[src/rtl/pma_tx_pkg.sv]
// Shared definitions for the PMA transmit serializer family.
package pma_tx_pkg;

  localparam int unsigned DEF_DATA_WIDTH = 10;
  localparam bit          DEF_LSB_FIRST  = 1'b1;
  localparam bit          DEF_IDLE_LEVEL = 1'b0;

  typedef enum logic [0:0] {
    IDLE  = 1'b0,
    SHIFT = 1'b1
  } tx_state_e;

endpackage

[src/rtl/tx_bit_select.sv]
// Picks one bit of a word by transmit index, honouring the bit order.
module tx_bit_select #(
  parameter int unsigned WIDTH     = 10,
  parameter bit          LSB_FIRST = 1'b1,
  parameter int unsigned IDX_W     = $clog2(WIDTH)
) (
  input  logic [WIDTH-1:0] word,
  input  logic [IDX_W-1:0] index,
  output logic             sel_bit
);

  localparam logic [IDX_W-1:0] TOP = IDX_W'(WIDTH - 1);

  logic [IDX_W-1:0] pos;

  // Map transmit index to bit position: direct for LSB-first, mirrored otherwise.
  always_comb begin
    pos     = LSB_FIRST ? index : (TOP - index);
    sel_bit = word[pos];
  end

endmodule

[src/rtl/tx_serializer_param.sv]
// Parallel-to-serial transmitter with a one-word holding register so that
// consecutive words stream without idle gaps.
module tx_serializer_param
  import pma_tx_pkg::*;
#(
  parameter int unsigned DATA_WIDTH = DEF_DATA_WIDTH,
  parameter bit          LSB_FIRST  = DEF_LSB_FIRST,
  parameter bit          IDLE_LEVEL = DEF_IDLE_LEVEL
) (
  input  logic                  Bit_Rate_Clk,
  input  logic                  Rst,
  input  logic [DATA_WIDTH-1:0] Data_in,
  input  logic                  Tx_Data_Enable,
  output logic                  Tx_Ready,
  output logic                  TX_Out,
  output logic                  TX_Done,
  output logic                  TX_Busy
);

  localparam int unsigned CNT_W = $clog2(DATA_WIDTH);
  localparam logic [CNT_W-1:0] LAST = CNT_W'(DATA_WIDTH - 1);

  tx_state_e             state, state_n;
  logic [CNT_W-1:0]      cnt, cnt_n;
  logic [DATA_WIDTH-1:0] shifter, shifter_n;
  logic [DATA_WIDTH-1:0] holding, holding_n;
  logic                  hold_valid, hold_valid_n;
  logic                  tx_out_q;
  logic                  accept;
  logic                  last_bit;
  logic                  next_bit;

  assign accept   = Tx_Data_Enable & ~hold_valid;
  assign last_bit = (state == SHIFT) && (cnt == LAST);

  assign Tx_Ready = ~hold_valid;
  assign TX_Busy  = (state == SHIFT);
  assign TX_Done  = last_bit;
  assign TX_Out   = tx_out_q;

  // The output bit is chosen from the next-state word/index so TX_Out is
  // registered yet shows the first bit in the cycle right after acceptance.
  tx_bit_select #(
    .WIDTH     (DATA_WIDTH),
    .LSB_FIRST (LSB_FIRST),
    .IDX_W     (CNT_W)
  ) u_bit_select (
    .word    (shifter_n),
    .index   (cnt_n),
    .sel_bit (next_bit)
  );

  // Next-state logic: load, hold, drain-from-hold, bypass and return to idle.
  always_comb begin
    state_n      = state;
    cnt_n        = cnt;
    shifter_n    = shifter;
    holding_n    = holding;
    hold_valid_n = hold_valid;
    unique case (state)
      IDLE: begin
        if (accept) begin
          shifter_n = Data_in;
          cnt_n     = '0;
          state_n   = SHIFT;
        end
      end
      SHIFT: begin
        if (!last_bit) begin
          cnt_n = cnt + 1'b1;
          if (accept) begin
            holding_n    = Data_in;
            hold_valid_n = 1'b1;
          end
        end else if (hold_valid) begin
          shifter_n    = holding;
          holding_n    = '0;
          hold_valid_n = 1'b0;
          cnt_n        = '0;
        end else if (accept) begin
          shifter_n = Data_in;
          cnt_n     = '0;
        end else begin
          cnt_n   = '0;
          state_n = IDLE;
        end
      end
      default: state_n = IDLE;
    endcase
  end

  // State registers with synchronous reset that aborts any word in flight.
  always_ff @(posedge Bit_Rate_Clk) begin
    if (Rst) begin
      state      <= IDLE;
      cnt        <= '0;
      shifter    <= '0;
      holding    <= '0;
      hold_valid <= 1'b0;
      tx_out_q   <= IDLE_LEVEL;
    end else begin
      state      <= state_n;
      cnt        <= cnt_n;
      shifter    <= shifter_n;
      holding    <= holding_n;
      hold_valid <= hold_valid_n;
      tx_out_q   <= (state_n == SHIFT) ? next_bit : IDLE_LEVEL;
    end
  end

endmodule

[config.mk]
export PLATFORM = asap7
export DESIGN_NAME = tx_serializer_param
export DESIGN_NICKNAME = d
export VERILOG_FILES = /design/src/rtl/pma_tx_pkg.sv /design/src/rtl/tx_bit_select.sv /design/src/rtl/tx_serializer_param.sv
export SDC_FILE = /design/constraint.sdc
export NUM_CORES = 1
export LEC_CHECK = 0
export BUFFER_PORTS_ARGS = -buffer_cell BUFx2_ASAP7_75t_R
export CAP_MARGIN = 20
export CORE_AREA = 1 1 8.1 8.3
export CORNER = BC
export DETAILED_ROUTE_END_ITERATION = 10
export DIE_AREA = 0 0 9.1 9.3
export PLACE_DENSITY = 0.68
export SLEW_MARGIN = 20
export SYNTH_ARGS = -nofsm -noshare
export SYNTH_HDL_FRONTEND = slang
export SYNTH_SLANG_ARGS = --single-unit
[constraint.sdc]
# times in ps, capacitances in fF
create_clock -name Bit_Rate_Clk -period 595 [get_ports Bit_Rate_Clk]
set_clock_uncertainty 15 [all_clocks]
set_input_delay 119 -clock Bit_Rate_Clk [delete_from_list [all_inputs] [get_ports Bit_Rate_Clk]]
set_output_delay 119 -clock Bit_Rate_Clk [all_outputs]
set_load 1 [all_outputs]
==> results.toml, run 1 <==
[status]
status = "completed"

[yosys]
synth.avg_cell_area_um2 = 0.125
synth_area_leaders = "DFFHQNx1 33%, NOR2x1 7.8%, OA22x2 6.8%"
synth_top_cell_by_area = "DFFHQNx1"
synth_top_area_share_pct = 33.3
synth_cell_types = 34
synth_flop_cell = "DFFHQNx1"
seq_area_frac_synth_pct = 33.3
ys_seq_elements = 27
ys_warn_count = 1
async_flop_share_pct = 0
syn_area_um2 = 23.6
syn_inst = 189
syn_nets = 202

[detailed_routing]
routed_wl_um = 456
num_vias = 1767
wl_m4_um = 39
drc = 0
wl_per_cell_um = 1.81
m2_length_um = 188
top_layer = "M5"
first_iter_violations = 74
wl_m3_um = 214
antenna_left = 0
via_per_inst = 7.01
first_pass_iters = 3

[floorplan]
dieArea_um2 = 84.6
die_h_um = 9.30
dieWidth_um = 9.10
rows = 26
core_um2 = 49.7
start_util_pct = 47.6
io_pins = 17

[finish]
final_common_cell = "DFFHQNx1"
synthToLayoutAreaGrowth_pct = 9.25
diodes = 0
layout_common_cells = "27 x DFFHQNx1, 21 x NOR2x1, 20 x INVx1, 20 x BUFx2, 13 x OA21x2"
final_util_pct = 52.0
drive_above_1_share_pct = 38.0
nets = 214

[sta]
slew_headroom_pct = 71.1
setup_violations = 0
tns_ps = 0
fmax_mhz = 2810
hold_slack_ps = 32.4
hold_violations = 0
worst_slew_pin_slew_ps = 92.5
fin_crit_sh_pct = 59.9
slew_viol_final = 0
period_minus_slack_ps = 356
rsz0062_at_grt = "no"

[critical_path]
critPathLaunchType = "register"
critical_path_class = "register to output pin"
arrival_ps = 222
crit_path_end_kind = "output pin"
crit_fanout = 16
cp.required_ps = 461

[clock_network]
cts_resized = 0
cts-hold-fix-buffers = 0
insertion_delay_ps = 38
cts_max_level = 1
ctsLongestPathBuffers = 2
cts_root_buf = "BUFx2"
cts.clk_slew.worst_paths_ps = 33
cts.sinks = 27
cts_setup_buffers = 0
cts_made_buffers = 3
cts_tree = "built"

[power_and_ir_drop]
vdd_drop_max_v = 0.00121
power_w = 0.000141
power_density_nw_per_um2 = 5460
power_leakage_nw = 15.4

[placement]
io_buffers = 16
dp_hpwl_um = 342
gp_congestion = 0.506

[global_route]
grt_usage_pct = 6.88
grt_first_pass_wirelength_um = 743
overflow = 0
grt_max_degree = 18
grt_pass1_vias = 1600

[run]
drv_cap = 0

[min_path]
min_path_type = "register to register"
## layout make-up
type / count / area (um2)
clock buffer: 4 / 0.292
fill: 280 / 23.8
inverter: 21 / 0.933
multi-input combinational: 132 / 14.1
sequential: 27 / 7.87
tap: 52 / 1.52
timing repair buffer: 16 / 1.17
## routing by layer
| metal | vias to the layer above | global-route usage (%) |
|---|---|---|
| M1 | 700 | - |
| M2 | 958 | 17.2 |
| M3 | 94 | 12.6 |
| M4 | 15 | 1.91 |
| M5 | 0 | 1.90 |
| M6 | 0 | 0 |
| M7 | - | 0 |
## state kept, by name, indices dropped and copies added, names as in the netlist
signal and cells:
TX_Out 1, holding 10, cnt 4, hold_valid 1
shifter 10, TX_Busy 1
## logic make-up after synthesis
group                     synth area share [%]
xor gates and xnor gates                 0.678
AOI/OAI and AO/OA                         30.1
DFF                                       33.3
buffers and inverters                     7.27
and+or+nand+nor                           28.6
## worst paths after layout
| path | to | cells past startpoint | slack (ps) | startpoint |
|---|---|---|---|---|
| max | TX_Done | 3 | 239 | TX_Busy |
| min | holding[2] | 2 | 32 | holding[2] |
| max reg2reg | TX_Out | 7 | 273 | TX_Busy |
| min reg2reg | holding[2] | 2 | 32 | holding[2] |
## worst max-delay path, stage by stage (launching register included)
cell      delay (ps)
DFFHQNx1          76
INVx1             58
AND2x2            34
BUFx2             15
## synthesized netlist by cell type, types with 2 or more instances
| library cell | n |
|---|---|
| AO21x1 | 8 |
| OAI21x1 | 3 |
| AND4x1 | 2 |
| OA21x2 | 13 |
| OA211x2 | 8 |
| BUFx2 | 6 |
| NAND2x1 | 9 |
| OR3x1 | 7 |
| AO222x2 | 2 |
| AND3x1 | 6 |
| OA22x2 | 11 |
| OR5x1 | 5 |
| AO32x1 | 2 |
| NOR2x1 | 21 |
| INVx1 | 20 |
| AND5x1 | 2 |
| AND2x2 | 12 |
| OR4x1 | 2 |
| OR2x2 | 5 |
| OAI22x1 | 3 |
| AOI21x1 | 2 |
| AO22x1 | 2 |
| DFFHQNx1 | 27 |
## through the flow
step | worst slack, ps | instances | instance area (um2)
2_1_floorplan | 280 | 189 | 23.6
3_3_place_gp | 247 | 248 | 25.5
3_5_place_dp | 243 | 248 | 25.5
4_1_cts | 237 | 252 | 25.8
5_1_grt | 229 | 252 | 25.8
6_report | 239 | 252 | 25.8
## power breakdown
part           leakage (nW)  internal [W]  switching [W]  total (W)
logic                  10.8     0.0000167      0.0000172  0.0000339
clock network         0.174    0.00000907      0.0000206  0.0000296
registers              4.41     0.0000733     0.00000425  0.0000776
(Power assumes the default switching activity.)
==> run 2: changes to the inputs <==
- clock period: 595 -> 363 ps (I/O delays scaled with it)
==> run 2 against run 1 <==
Against the previous run: combinational power is 65% higher; critical path depth is 1 higher; global-route usage is 0.23 points higher; die area stayed put; sequential share of layout area is 0.29 points lower; critical path type unchanged; total power is 76% higher; critical endpoint unchanged.
==> results.toml, run 2 (same netlist as run 1, synthesis figures left out) <==
[min_path]
hp-start = "holding[6]"
min_path_type = "register to register"

[critical_path]
crit_path_end_kind = "output pin"
rrSetupSlack_ps = 76
critPathLaunchType = "register"
arrival_ps = 210
critical_path_class = "register to output pin"
r2r-start = "hold_valid"
crit_path_start = "cnt[0]"
cp.required_ps = 275
crit_fanout = 10

[floorplan]
rows = 26
die_h_um = 9.30
core_um2 = 49.7
start_util_pct = 47.6
dieArea_um2 = 84.6
dieWidth_um = 9.10
io_pins = 17

[detailed_routing]
first_iter_violations = 65
wl_m3_um = 217
top_layer = "M5"
wl_m4_um = 44
antenna_left = 0
m2_length_um = 178
num_vias = 1711
via_per_inst = 6.76
first_pass_iters = 2
drc = 0
wl_per_cell_um = 1.78
routed_wl_um = 450

[global_route]
grt_first_pass_wirelength_um = 770
grt_pass1_vias = 1711
grt_max_degree = 18
grt_usage_pct = 7.11
overflow = 0

[sta]
period_minus_slack_ps = 298
layout_setup_ws_ps = 65.4
hold_violations = 0
fin_crit_sh_pct = 82.0
worst_slew_pin_slew_ps = 89.8
slew_headroom_pct = 71.9
tns_ps = 0
slew_viol_final = 0
setup_violations = 0
fmax_mhz = 3360
rsz0062_at_grt = "no"

[finish]
drive_above_1_share_pct = 38.3
fin_area_um2 = 26.1
final_util_pct = 52.5
layout_common_cells = "27 x DFFHQNx1, 21 x NOR2x1, 20 x INVx1"
final_common_cell = "DFFHQNx1"
reg_top3 = "holding x10, shifter x10, cnt x4"
nets = 215
synthToLayoutAreaGrowth_pct = 10.3
diodes = 0
fillCellCount = 256

[clock_network]
cts_resized = 0
cts.clk_slew.worst_paths_ps = 36
cts.sinks = 27
ctsLongestPathBuffers = 2
cts_setup_buffers = 0
insertion_delay_ps = 39
cts_max_level = 1
cts_tree = "built"
cts-hold-fix-buffers = 0
cts_made_buffers = 3
cts_root_buf = "BUFx2"

[power_and_ir_drop]
power_leakage_nw = 15.7
power_density_nw_per_um2 = 9530
power_w = 0.000249
vdd_drop_max_v = 0.00220

[status]
status = "completed"

[placement]
dp_hpwl_um = 338
place_ws_ps = 57.7
place_area_um2 = 25.6
io_buffers = 16
gp_congestion = 0.507

[run]
drv_cap = 0
-- run 2: critical path, cell delays in order (launching register included) --
cell	delay (ps)
DFFHQNx1	64
INVx1	26
AND4x1	42
AND2x2	24
BUFx2	14
-- run 2: cell type report --
type	count	area [um2]	area share, %
clock buffers	4	0.452	1.73
inverters	21	0.933	3.58
multi-input cells	132	14.1	53.9
flip-flops and latches	27	7.87	30.2
well taps	52	1.52	5.81
repair buffers	17	1.25	4.81
-- run 2: worst paths after layout --
check                                  end  depth (start not counted)
worst max-delay path               TX_Done                          4
worst min-delay path            holding[6]                          2
worst max register to register      TX_Out                          7
worst min register to register  holding[6]                          2
-- run 2: report_power, final --
| group | leakage (nW) | internal, W | switching, W |
|---|---|---|---|
| Combinational | 10.9 | 0.0000277 | 0.0000282 |
| Clock | 0.359 | 0.0000303 | 0.0000354 |
| Sequential | 4.41 | 0.000120 | 0.00000696 |
-- run 2: stage by stage --
| step | std cells | hold WS (ps) |
|---|---|---|
| after floorplan | 189 | 29.3 |
| after global placement | 249 | 30.5 |
| after detailed placement | 249 | 31.1 |
| after CTS | 253 | 32.8 |
| after global routing | 253 | 34.7 |
| final | 253 | 32.7 |
-- run 2: routing by layer --
layer,vias up,track usage [%]
M1,702,-
M2,902,16.7
M3,97,13.9
M4,10,2.41
M5,0,1.55
M6,0,0
M7,-,0
==> run 3: changes to the inputs <==
- ABC_AREA: unset -> 1
- CORE_AREA: 1 1 8.1 8.3 -> 1 1 8.9 9.1
- DIE_AREA: 0 0 9.1 9.3 -> 0 0 9.9 10.1
- PLACE_DENSITY: 0.68 -> 0.67
- clock period: 363 -> 289 ps (I/O delays scaled with it)
==> run 3 against run 2 <==
Against the previous run: register-to-register slack got worse by 50 ps; clock-buffer cell count did not move; first-iteration DRC count fell by 80%; critical path type is now register to register; clock power rose by 27%.
==> results.toml, run 3 <==
[yosys]
syn_area_um2 = 29.2
async_flop_share_pct = 0
ys_seq_elements = 27
synth.avg_cell_area_um2 = 0.127
synth_common_cells = "28 x AOI21x1, 28 x NOR2x1, 27 x DFFHQNx1, 21 x NAND2x1, 18 x INVx1"
synth_top_cell_by_area = "DFFHQNx1"
synth_area_leaders = "DFFHQNx1 27%, AOI21x1 11%, NOR2x1 8.4%"
synth_top_area_share_pct = 27.0
ys_warn_count = 1
synth_flop_cell = "DFFHQNx1"
synth_cell_types = 32
seq_area_frac_synth_pct = 27.0
syn_inst = 229
syn_nets = 242

[detailed_routing]
via_per_inst = 6.17
antenna_left = 0
first_pass_iters = 3
drc = 0
wl_per_cell_um = 1.64
routed_wl_um = 490
num_vias = 1844
first_iter_violations = 13

[min_path]
hp-start = "Data_in[9]"
min_path_cells = 3
holdPathEnd = "holding[9]"
min_path_type = "primary input to register"

[run]
drv_cap = 0

[global_route]
overflow = 0
grt_first_pass_wirelength_um = 834
grt_usage_pct = 6.48
grt_pass1_vias = 1840
grt_max_degree = 22

[finish]
finalNonFillerCells = 299
diodes = 0
reg_top3 = "holding x10, shifter x10, cnt x4"
nets = 255
fillCellCount = 343
layout_common_cells = "28 x NOR2x1, 28 x AOI21x1, 27 x DFFHQNx1"
drive_above_1_share_pct = 30.3
synthToLayoutAreaGrowth_pct = 7.14

[critical_path]
rrSetupSlack_ps = 26
crit_fanout = 20
cp_slowest_cell = "DFFHQNx1"
reg2reg_to = "holding[4]"
slowest_delay_ps = 56
r2r-start = "TX_Busy"
critPathLaunchType = "register"
crit_path_end_kind = "register"
worstPathCellList = "INVx4, NAND2x2, NOR2x2, INVx3, AO21x2, AO21x1, AND3x2"
r2r_cells = 7
critical_path_class = "register to register"
cp.required_ps = 304
arrival_ps = 278

[clock_network]
cts-hold-fix-buffers = 0
insertion_delay_ps = 39
cts_setup_buffers = 0
cts_root_buf = "BUFx2"
cts_made_buffers = 3
cts.sinks = 27
ctsLongestPathBuffers = 2
cts_resized = 0
cts_max_level = 1
cts_tree = "built"
cts.clk_slew.worst_paths_ps = 36

[power_and_ir_drop]
power_leakage_nw = 18.8
vdd_drop_max_v = 0.00308
power_w = 0.000354
power_density_nw_per_um2 = 11300

[sta]
slew_headroom_pct = 74.4
rsz0062_at_grt = "no"
fin_crit_sh_pct = 90.9
tns_ps = 0
layout_setup_ws_ps = 26.3
hold_slack_ps = 25.2
hold_violations = 0
period_minus_slack_ps = 263
setup_violations = 0
fmax_mhz = 3810
slew_viol_final = 0
worst_slew_pin_slew_ps = 81.8

[floorplan]
core_um2 = 61.3
rows = 29
dieWidth_um = 9.90
die_h_um = 10.1
io_pins = 17
dieArea_um2 = 100
start_util_pct = 47.6

[placement]
io_buffers = 16
placed_cells = 295
dp_hpwl_um = 380
gp_congestion = 0.533
place_ws_ps = 31.6

[status]
status = "completed"
## run 3: cell count changes in the layout (fill, tap and decap cells not counted), moves of 6 or more
| cell | change |
|---|---|
| NAND3x1 | +8 |
| NOR3x1 | +7 |
| OR3x1 | -6 |
| OA22x2 | -10 |
| NAND2x1 | +12 |
| AO21x1 | +7 |
| AOI21x1 | +26 |
| NOR2x1 | +7 |
| OA211x2 | -8 |
| AND3x2 | +10 |
| OA21x2 | -11 |
## run 3: cell families (layout without fill, tap and decap cells)
group           Yosys count  in the layout  synth area share, %
xor+xnor                  2              2                 1.10
buf+inv                  35             47                 9.39
flops                    27             27                 27.0
compound gates           57             57                 21.4
simple gates            108            108                 41.1
## run 3: area by class of cell
class                      count  area [um2]  area share [%]
timing repair buffer          21        1.60            5.13
multi-input combinational    167        18.6            59.4
tap                           58        1.69            5.41
sequential                    27        7.87            25.2
inverter                      22        1.08            3.45
clock buffer                   4       0.452            1.45
## run 3: metal layers
metal / wire, um / GRT usage [%] / share of wire (%)
M2: 223 / 15.7 / 46
M3: 227 / 12.5 / 46
M4: 23 / 1.05 / 4.7
M5: 15 / 2.20 / 3.1
M6: 0 / 0 / 0
M7: 0 / 0 / 0
## run 3: how the worst max path moves through the flow
stage,start,end,slack (ps)
after floorplan,TX_Busy,holding[9],73
after global placement,TX_Busy,holding[4],29
after detailed placement,TX_Busy,holding[4],32
after CTS,TX_Busy,TX_Done,28
after global routing,TX_Busy,holding[0],19
final,TX_Busy,holding[4],26
## run 3: per-stage QoR
stage	instance area, um2	util, %
floorplan	29.2	-
global placement	30.8	50.3
detailed placement	30.8	50.3
CTS	31.3	51.0
global route	31.3	51.0
finish	31.3	51.0
## run 3: worst max-delay path, delay by kind of cell (launching register included)
kind | cells | cell delay (ps)
buffers and inverters | 2 | 38
and+or+nand+nor | 3 | 71
AOI/OAI and AO/OA | 2 | 62
DFF | 1 | 56
## run 3: where the power goes
part           leakage (nW)  internal (W)  switching, W
sequential             4.40      0.000155    0.00000987
clock                 0.359     0.0000380     0.0000457
combinational          14.0     0.0000407     0.0000642
